File: src/rtl/controle_pkg.sv
// Shared codes for the controle_seq sequencer.
// The CONTROLE_MUL_EN macro adds the MUL states.
package controle_pkg;

   localparam logic [1:0] T_CLR  = 2'b00;
   localparam logic [1:0] T_HOLD = 2'b01;
   localparam logic [1:0] T_LOAD = 2'b10;

   localparam int ULA_ADD = 0;
   localparam int ULA_SUB = 1;
   localparam int ULA_SR  = 2;
   localparam int ULA_SL  = 3;

   typedef enum logic [2:0] {
      OP_CLR_LDX = 3'd0,
      OP_ADD     = 3'd1,
      OP_SUB     = 3'd2,
      OP_SR      = 3'd3,
      OP_SL      = 3'd4,
      OP_DISP    = 3'd5,
      OP_MUL     = 3'd6,
      OP_RSV     = 3'd7
   } op_e;

   typedef enum logic [1:0] {
      K_EXEC = 2'd0,
      K_DISP = 2'd1,
      K_MUL  = 2'd2,
      K_ILL  = 2'd3
   } kind_e;

`ifdef CONTROLE_MUL_EN
   typedef enum logic [2:0] {
      S_IDLE     = 3'd0,
      S_EXEC     = 3'd1,
      S_MUL_CLR  = 3'd2,
      S_MUL_LOOP = 3'd3,
      S_DISP     = 3'd4,
      S_FIN      = 3'd5
   } state_e;
`else
   typedef enum logic [2:0] {
      S_IDLE = 3'd0,
      S_EXEC = 3'd1,
      S_DISP = 3'd4,
      S_FIN  = 3'd5
   } state_e;
`endif

endpackage

File: src/rtl/controle_dec.sv
// Combinational opcode decoder: EXEC control vector plus path class.
// Opcode 6 decodes as MUL only when CONTROLE_MUL_EN is defined.
module controle_dec
   import controle_pkg::*;
#(
   parameter int INSTR_W = 3,
   parameter int ULA_W   = 3
) (
   input  logic [INSTR_W-1:0] op_i,
   output logic [1:0]         tx_o,
   output logic [1:0]         ty_o,
   output logic [1:0]         tz_o,
   output logic [ULA_W-1:0]   tula_o,
   output logic [1:0]         kind_o
);

   logic hi_zero;
   op_e  op;

   // Opcodes are zero-extended: any set upper bit is illegal.
   if (INSTR_W > 3) begin : g_hi
      assign hi_zero = ~|op_i[INSTR_W-1:3];
   end else begin : g_nohi
      assign hi_zero = 1'b1;
   end

   assign op = op_e'(op_i[2:0]);

   always_comb begin
      tx_o   = T_HOLD;
      ty_o   = T_HOLD;
      tz_o   = T_HOLD;
      tula_o = ULA_W'(ULA_ADD);
      kind_o = K_ILL;
      if (hi_zero) begin
         unique case (op)
            OP_CLR_LDX: begin
               tx_o   = T_LOAD;
               ty_o   = T_CLR;
               tz_o   = T_CLR;
               kind_o = K_EXEC;
            end
            OP_ADD, OP_SUB, OP_SR, OP_SL: begin
               tz_o   = T_LOAD;
               tula_o = ULA_W'(op_i[2:0] - 3'd1);
               kind_o = K_EXEC;
            end
            OP_DISP: kind_o = K_DISP;
`ifdef CONTROLE_MUL_EN
            OP_MUL:  kind_o = K_MUL;
`else
            OP_MUL:  kind_o = K_ILL;
`endif
            OP_RSV:  kind_o = K_ILL;
            default: kind_o = K_ILL;
         endcase
      end
   end

endmodule

File: src/rtl/controle_seq.sv
// Instruction sequencer driving X/Y/Z register and ALU controls.
// Define CONTROLE_MUL_EN to enable the MUL opcode (6).
module controle_seq
   import controle_pkg::*;
#(
   parameter int INSTR_W  = 3,
   parameter int ULA_W    = 3,
   parameter int CNT_W    = 4,
   parameter int DISP_CYC = 4
) (
   input  logic               clock,
   input  logic               reset_n,
   input  logic               instr_valid,
   output logic               instr_ready,
   input  logic [INSTR_W-1:0] instrucao,
   input  logic [CNT_W-1:0]   mul_count,
   output logic [1:0]         tx,
   output logic [1:0]         ty,
   output logic [1:0]         tz,
   output logic [ULA_W-1:0]   tula,
   output logic               disp_en,
   output logic               done,
   output logic               err
);

   localparam int DISP_W = $clog2(DISP_CYC + 1);
   localparam int CTR_W  = (CNT_W > DISP_W) ? CNT_W : DISP_W;
   localparam logic [CTR_W-1:0] ONE = CTR_W'(1);

   state_e             state_q, state_d;
   logic [CTR_W-1:0]   cnt_q, cnt_d;
   logic               ill_q, ill_d;
   logic [1:0]         tx_q, tx_d, ty_q, ty_d, tz_q, tz_d;
   logic [ULA_W-1:0]   tula_q, tula_d;
   logic               disp_q, disp_d;
   logic               done_q, done_d;
   logic               err_q, err_d;
   logic               rdy_q, rdy_d;

   logic [1:0]         dtx, dty, dtz;
   logic [ULA_W-1:0]   dtula;
   logic [1:0]         dkind;
   logic               accept;

   controle_dec #(
      .INSTR_W (INSTR_W),
      .ULA_W   (ULA_W)
   ) u_dec (
      .op_i   (instrucao),
      .tx_o   (dtx),
      .ty_o   (dty),
      .tz_o   (dtz),
      .tula_o (dtula),
      .kind_o (dkind)
   );

`ifndef CONTROLE_MUL_EN
   logic unused_mul;
   assign unused_mul = ^mul_count;
`endif

   assign accept = instr_valid & rdy_q;

   always_ff @(posedge clock) begin
      if (!reset_n) begin
         state_q <= S_IDLE;
         cnt_q   <= '0;
         ill_q   <= 1'b0;
         tx_q    <= T_HOLD;
         ty_q    <= T_HOLD;
         tz_q    <= T_HOLD;
         tula_q  <= ULA_W'(ULA_ADD);
         disp_q  <= 1'b0;
         done_q  <= 1'b0;
         err_q   <= 1'b0;
         rdy_q   <= 1'b1;
      end else begin
         state_q <= state_d;
         cnt_q   <= cnt_d;
         ill_q   <= ill_d;
         tx_q    <= tx_d;
         ty_q    <= ty_d;
         tz_q    <= tz_d;
         tula_q  <= tula_d;
         disp_q  <= disp_d;
         done_q  <= done_d;
         err_q   <= err_d;
         rdy_q   <= rdy_d;
      end
   end

   // Illegal opcodes take the EXEC slot with a hold vector, so they
   // complete with the same two-cycle latency as ordinary opcodes.
   always_comb begin
      state_d = state_q;
      cnt_d   = cnt_q;
      ill_d   = ill_q;
      unique case (state_q)
         S_IDLE: begin
            if (accept) begin
               ill_d = (dkind == K_ILL);
               unique case (dkind)
                  K_DISP: begin
                     state_d = S_DISP;
                     cnt_d   = CTR_W'(DISP_CYC);
                  end
`ifdef CONTROLE_MUL_EN
                  K_MUL: begin
                     state_d = S_MUL_CLR;
                     cnt_d   = CTR_W'(mul_count);
                  end
`endif
                  default: state_d = S_EXEC;
               endcase
            end
         end
         S_EXEC: state_d = S_FIN;
         S_DISP: begin
            if (cnt_q <= ONE) state_d = S_FIN;
            else cnt_d = cnt_q - ONE;
         end
`ifdef CONTROLE_MUL_EN
         S_MUL_CLR: begin
            if (cnt_q == '0) state_d = S_FIN;
            else state_d = S_MUL_LOOP;
         end
         S_MUL_LOOP: begin
            if (cnt_q <= ONE) state_d = S_FIN;
            else cnt_d = cnt_q - ONE;
         end
`endif
         S_FIN: begin
            state_d = S_IDLE;
            ill_d   = 1'b0;
         end
         default: state_d = S_IDLE;
      endcase
   end

   // Outputs follow the upcoming state so they register with it.
   always_comb begin
      tx_d   = T_HOLD;
      ty_d   = T_HOLD;
      tz_d   = T_HOLD;
      tula_d = ULA_W'(ULA_ADD);
      disp_d = 1'b0;
      done_d = 1'b0;
      err_d  = 1'b0;
      rdy_d  = 1'b0;
      unique case (state_d)
         S_IDLE: rdy_d = 1'b1;
         S_EXEC: begin
            tx_d   = dtx;
            ty_d   = dty;
            tz_d   = dtz;
            tula_d = dtula;
         end
         S_DISP: disp_d = 1'b1;
`ifdef CONTROLE_MUL_EN
         S_MUL_CLR:  tz_d = T_CLR;
         S_MUL_LOOP: tz_d = T_LOAD;
`endif
         S_FIN: begin
            done_d = 1'b1;
            err_d  = ill_d;
         end
         default: ;
      endcase
   end

   assign instr_ready = rdy_q;
   assign tx          = tx_q;
   assign ty          = ty_q;
   assign tz          = tz_q;
   assign tula        = tula_q;
   assign disp_en     = disp_q;
   assign done        = done_q;
   assign err         = err_q;

endmodule

File: config.mk
export PLATFORM = ihp-sg13g2
export DESIGN_NAME = controle_seq
export DESIGN_NICKNAME = d
export VERILOG_FILES = /design/src/rtl/controle_pkg.sv /design/src/rtl/controle_dec.sv /design/src/rtl/controle_seq.sv
export SDC_FILE = /design/constraint.sdc
export NUM_CORES = 1
export LEC_CHECK = 0
export BUFFER_PORTS_ARGS = -buffer_cell sg13g2_buf_4
export CORE_AREA = 18 18 81 84
export DETAILED_ROUTE_END_ITERATION = 7
export DIE_AREA = 0 0 99 102
export PLACE_DENSITY = 0.66
export SKIP_LAST_GASP = 1
export SLEW_MARGIN = 20
export SYNTH_ARGS = -nofsm -noshare
export SYNTH_HDL_FRONTEND = slang
export SYNTH_HIERARCHICAL = 1
export SYNTH_SLANG_ARGS = --single-unit
File: constraint.sdc
create_clock -name clock -period 2.02 [get_ports clock]
set_input_delay 0.505 -clock clock [delete_from_list [all_inputs] [get_ports clock]]
set_output_delay 0.505 -clock clock [all_outputs]
set_load 0.02 [all_outputs]
==> summary.md, run 1 <==
| Metric | Value |
|---|---|
| Detailed router's first-iteration violation count | `13` |
| Status | `finished clean` |
| N_taps | `0` |
| Crit Path Category | `in2reg` |
| Clk sink count | `20` |
| Cells after synthesis | `90` |
| Routability Congestion | `between 0.4 and 0.5` |
| Main synth FF type | `dfrbpq_1` |
| DR vias | `approximately 630` |
| Setup tns final | `0 ps` |
| Number of remaining DRC errors | `0` |
| Post-DP HPWL | `1.81 mm` |
| WL per Instance | `between 15 and 20 µm` |
| Initial antenna violation count | `0` |
| Register Area | `980 µm²` |
| Drt total wl | `2.24 mm` |
| P per Cell Area | `approximately 450 nW/µm²` |
| Num ports | `23` |
| # rows | `17` |
| Worst Tran Pin Value | `261 ps` |
| Final setup viols | `0` |
| GRT Total Usage | `0.0343` |
| Max rail drop VDD | `between 3000 and 4000 µV` |
| Crit path max fanout | `7` |
| Fin crit share | `0.601` |
| CP Data Arrival Time | `1290 ps` |
| Sequential area share after synthesis | `0.591` |
| Hold worst-path end | `cnt_q[3]$_SDFFE_PN0P_` |
| Cell with the most instances after synthesis | `dfrbpq_1` |
| Netlist cell types | `24` |
| Post-route cell area | `2060 µm²` |
| Relative slew margins | `0.896` |
| Worst r2r path cells | `5` |
| CP Capture Type | `flop` |
| CTS tree | `built` |
| CTS root buffer | `buf_2` |
| Max-slew violations | `0` |
| Area post-placement | `2020 µm²` |
| PnR worst setup slack | `807 ps` |
| Fmax | `824 MHz` |
| Total power | `0.930 mW` |
| Avg Inst Size Synth | `approximately 18 µm²` |
| First-pass iteration count of the detailed router | `3` |
| Grt ovf | `0` |
| Area Growth Syn to Fin | `24.5%` |
| Core box area | `about 4000 µm²` |
| Synth area leader | `dfrbpq_1` |
| Die area | `10100 µm²` |
| H-tree depth | `2` |
| CP startpoint kind | `input port` |
| Max-cap viol count | `0` |
| DR vias/cell | `4.86` |
| Hold_buf cts | `0` |
| Worst Hold Class | `reg2reg` |
| Final Hold Vio Count | `0` |
| Yosys reg bits | `20` |
| Clk buf depth | `2` |
| Later-pin clock latency in the skew report | `190 ps` |
| Syn Std Cell Area | `1660 µm²` |
| Multi-input logic area | `581 µm²` |
| Die span in x | `~99 µm` |
| Synth top area share | `0.591` |
| Largest net degree at the start of global routing | `8` |
| Diodes inserted | `0` |
| WHS Path Cells | `2` |
| RSZ-0062 raised after global routing | `no` |
| Critical R2R Capture | `tz[1]$_SDFF_PN0_` |
| Ratio of cells with drive above 1 in the final layout | `0.225` |
| Global-route wire length before repair | `3.61 mm` |
| CTS Buf Count | `5` |
| R2r setup slk | `990 ps` |
| Nets | `141` |
| PostCTS Resize Cnt | `0` |
| Yosys Warn Count | `4` |
| Vias in the first global route | `643` |
| Final min period | `1210 ps` |
| Initial Util | `0.413` |
| RR Startpoint | `state_q[2]$_SDFF_PN0_` |
| Top post-synthesis cells by area | `dfrbpq_1, and2_1, nand2b_1` |
| FILL cells | `roughly 230` |
| Hold Path Origin | `cnt_q[3]$_SDFFE_PN0P_` |
| Leakage Power | `132 nW` |
| Clk_skew | `between 4 and 5 ps` |
| Post-CTS setup buffer count | `0` |
| I/O Buffers | `18` |
| Overall die height | `102 µm` |
| Synth top cells by count | `dfrbpq_1, and2_1, nand2b_1, o21ai_1` |
| Critical Path RT | `2090 ps` |
| Max-fanout violation count | `0` |
| Dpl ws | `between 500 and 600 ps` |
| Post-route ant nets | `0` |
| Clock transition at path regs | `around 60 ps` |
## report_power, final
part / switching, mW / total (mW) / internal [mW]
Sequential: 0.0228 / 0.620 / 0.598
Clock: 0.0790 / 0.128 / 0.0492
Combinational: 0.0915 / 0.182 / 0.0902
Total: 0.193 / 0.930 / 0.737
## worst max path at each step
stage,to,cells after the start,start
final,tz[1]$_SDFF_PN0_,7,instrucao[0]
after global routing,tz[1]$_SDFF_PN0_,7,instrucao[0]
after CTS,tz[1]$_SDFF_PN0_,7,instrucao[0]
after detailed placement,tz[1]$_SDFF_PN0_,7,instrucao[0]
after global placement,tz[1]$_SDFF_PN0_,7,instrucao[0]
after floorplan,cnt_q[2]$_SDFFE_PN0P_,6,instrucao[0]
## worst max-delay path, cell delays in order
cell      delay, ps
buf_4            70
o21ai_1         130
inv_1            80
nand2b_1         70
and3_1          170
buf_1           150
and2_1          110
## placed cells by master, fill, tap and decap left out, drive strengths merged, types with 2 or more instances in the layout
master,netlist,layout
buf,6,25
dfrbpq,20,20
tiehi,1,20
and2,11,11
nand2b,10,10
o21ai,9,9
nand2,5,5
inv,4,4
nor2b,4,4
nor3,4,4
nor2,3,3
and3,2,2
nand3,2,2
nand3b,2,2
tielo,1,2
## kinds of logic after synthesis
group,Yosys count,share of synthesized area
buffers and inverters,10,0.0493
and+or+nand+nor,47,0.284
muxes,1,0.0120
DFF,20,0.591
AOI/OAI and AO/OA,10,0.0548
other,2,0.00876
## area by class of cell
| cell class | instances | area share |
|---|---|---|
| repair buffers | 20 | 0.134 |
| multi-input cells | 58 | 0.281 |
| tie cells | 22 | 0.0774 |
| flip-flops and latches | 20 | 0.475 |
| inverters | 4 | 0.0106 |
| clock buffers | 5 | 0.0220 |
## state kept, by name, summed over array words and instances (netlist names)
name         count
err              1
state_q          2
disp_en          1
ty               2
tz               2
instr_ready      1
ill_q            1
tx               2
tula             3
cnt_q            4
done             1
## per-layer routing
metal	global-route usage	vias to the layer above	wire (µm)
Metal1	-	360	-
Metal2	0.0766	265	1220
Metal3	0.0617	2	1020
Metal4	0	0	2
Metal5	0	-	0
## stage by stage
step | hold slack [ps] | utilization | std cells
after floorplan | 255 | - | 110
after global placement | 271 | 0.503 | 124
after detailed placement | 291 | 0.503 | 124
after CTS | 309 | 0.514 | 129
after global routing | 330 | 0.514 | 129
final | 309 | 0.514 | 129
No activity file was read; power rests on OpenSTA's default activity.
==> inputs of run 2 (changes only) <==
Clock period 2.02 ns to 1.2 ns, I/O delays scaled along.
==> summary.md, run 2 (synthesis results as in run 1) <==
| Metric | Value |
|---|---|
| Nets | `143 (was 141)` |
| Metal4 wire length | `33 µm (was 2 µm)` |
| DR vias/cell | `4.74 (was 4.86)` |
| P per Cell Area | `756 nW/µm² (was 451 nW/µm²)` |
| FILL cells | `225 (was 233)` |
| Fmax | `1020 MHz` |
| Later-pin clock latency in the skew report | `190 ps (about the same)` |
| Worst r2r path cells | `5 (unchanged)` |
| Number of remaining DRC errors | `0 (unchanged)` |
| N_taps | `0 (unchanged)` |
| Relative slew margins | `0.906 (was 0.896)` |
| CP Capture Type | `flop (unchanged)` |
| Status | `finished clean (unchanged)` |
| Max-fanout violation count | `0 (unchanged)` |
| Final min period | `976 ps` |
| Finished Layout Cells | `131 (was 129)` |
| Area post-placement | `2050 µm² (was 2020 µm²)` |
| CTS Buf Count | `5 (unchanged)` |
| Vias in the first global route | `680 (was 643)` |
| Metal3 Routed Length | `998 µm (was 1.02 mm)` |
| Crit path max fanout | `7 (unchanged)` |
| Max-cap viol count | `0 (unchanged)` |
| Metal2 WL | `1.27 mm (was 1.22 mm)` |
| Final setup viols | `0 (unchanged)` |
| Post-DP HPWL | `1.79 mm (was 1.81 mm)` |
| Hold Path Origin | `reset_n (was cnt_q[3]$_SDFFE_PN0P_)` |
| Routability Congestion | `0.473 (about the same)` |
| RSZ-0062 raised after global routing | `no (unchanged)` |
| Register Area | `980 µm² (unchanged)` |
| I/O Buffers | `18 (unchanged)` |
| Hold_buf cts | `0 (unchanged)` |
| Initial Util | `0.413 (unchanged)` |
| Clk sink count | `20 (unchanged)` |
| CP Data Arrival Time | `1050 ps (was 1290 ps)` |
| Overall die height | `102 µm (unchanged)` |
| Multi-input logic area | `581 µm² (unchanged)` |
| WHS Path Cells | `2 (unchanged)` |
| Die span in x | `99 µm (unchanged)` |
| Ratio of cells with drive above 1 in the final layout | `0.229 (was 0.225)` |
| Hold slack final | `264 ps (was 309 ps)` |
| # rows | `17 (unchanged)` |
| Max rail drop VDD | `15600 µV (was 3060 µV)` |
| Post-CTS setup buffer count | `0 (unchanged)` |
| Worst Tran Pin Value | `236 ps (was 261 ps)` |
| WL per Instance | `17.6 µm (was 17.4 µm)` |
| Post-route cell area | `2090 µm² (was 2060 µm²)` |
| Hold worst-path end | `cnt_q[1]$_SDFFE_PN0P_ (was cnt_q[3]$_SDFFE_PN0P_)` |
| Drt total wl | `2.31 mm (was 2.24 mm)` |
| Worst Hold Class | `in2reg (was reg2reg)` |
| CTS tree | `built (unchanged)` |
| Clk_skew | `7.42 ps (was 4.99 ps)` |
| RR Startpoint | `state_q[2]$_SDFF_PN0_ (unchanged)` |
| Clk buf depth | `2 (unchanged)` |
| First-pass iteration count of the detailed router | `4 (was 3)` |
| Critical Path RT | `1280 ps (was 2090 ps)` |
| PostCTS Resize Cnt | `0 (unchanged)` |
| Total power | `1.58 mW (was 0.930 mW)` |
| CTS root buffer | `buf_2 (unchanged)` |
| Area Growth Syn to Fin | `26.4% (was 24.5%)` |
| Cells after DPL | `126 (was 124)` |
| Leakage Power | `131 nW (was 132 nW)` |
| Clock transition at path regs | `60 ps (about the same)` |
| GRT Total Usage | `0.0367 (was 0.0343)` |
| Critical R2R Capture | `tz[1]$_SDFF_PN0_ (unchanged)` |
| H-tree depth | `2 (unchanged)` |
| Grt ovf | `0 (unchanged)` |
| Core box area | `4010 µm² (unchanged)` |
| Detailed router's first-iteration violation count | `22 (was 13)` |
| Final Hold Vio Count | `0 (unchanged)` |
| Initial antenna violation count | `0 (unchanged)` |
| DR vias | `621 (was 627)` |
| Largest Register | `cnt_q (unchanged)` |
| R2r setup slk | `220 ps (was 990 ps)` |
| Crit Path Category | `reg2reg (was in2reg)` |
| Die area | `10100 µm² (unchanged)` |
| Fin crit share | `0.813` |
| Setup tns final | `0 ps (unchanged)` |
| Most frequent cells in the layout | `dfrbpq_1, tiehi, buf_4 (unchanged)` |
| Largest register FFs | `4 (unchanged)` |
| Num ports | `23 (unchanged)` |
| Largest net degree at the start of global routing | `8 (unchanged)` |
| CP startpoint kind | `flop (was input port)` |
| Global-route wire length before repair | `3.91 mm (was 3.61 mm)` |
| Max-slew violations | `0 (unchanged)` |
| Diodes inserted | `0 (unchanged)` |
| Post-route ant nets | `0 (unchanged)` |
run 2: changes by cell type in the layout (fill, tap and decap cells not counted), sizes merged:
cell and delta:
buf +2
run 2: power breakdown:
| part | switching [mW] | internal, mW |
|---|---|---|
| registers | 0.0383 | 1.01 |
| logic | 0.159 | 0.161 |
| clock network | 0.136 | 0.0829 |
| total | 0.333 | 1.25 |
run 2: cell type report:
| type | count | area share |
|---|---|---|
| Multi-Input combinational cell | 58 | 0.277 |
| Tie cell | 22 | 0.0763 |
| Timing Repair Buffer | 22 | 0.146 |
| Sequential cell | 20 | 0.468 |
| Inverter | 4 | 0.0104 |
| Clock buffer | 5 | 0.0217 |
run 2: critical path: stages, from the launching register on:
cell and delay, ps:
dfrbpq_1 210, nand2b_2 140, nor3_2 120, and3_1 210, buf_8 110, and2_1 80
run 2: layer usage:
layer   vias to the layer above  track usage
Metal1                      366            -
Metal2                      238       0.0870
Metal3                       15       0.0621
Metal4                        2            0
Metal5                        -            0
run 2: through the flow:
| stage | setup slack, ps | util |
|---|---|---|
| floorplan | 247 | - |
| global placement | 67.3 | 0.511 |
| detailed placement | 67.1 | 0.511 |
| CTS | 220 | 0.522 |
| global route | 149 | 0.522 |
| finish | 224 | 0.522 |
run 2: worst max-delay path by stage:
| stage | cells after the start | slack (ps) | start | end |
|---|---|---|---|---|
| 3_5_place_dp | 7 | 70 | instrucao[0] | cnt_q[2]$_SDFFE_PN0P_ |
| 5_1_grt | 5 | 150 | state_q[2]$_SDFF_PN0_ | tx[1]$_SDFF_PN0_ |
| 3_3_place_gp | 7 | 70 | instrucao[0] | cnt_q[2]$_SDFFE_PN0P_ |
| 2_1_floorplan | 6 | 250 | instrucao[0] | cnt_q[2]$_SDFFE_PN0P_ |
| 4_1_cts | 5 | 220 | state_q[2]$_SDFF_PN0_ | tz[1]$_SDFF_PN0_ |
| 6_report | 5 | 220 | state_q[2]$_SDFF_PN0_ | tz[1]$_SDFF_PN0_ |
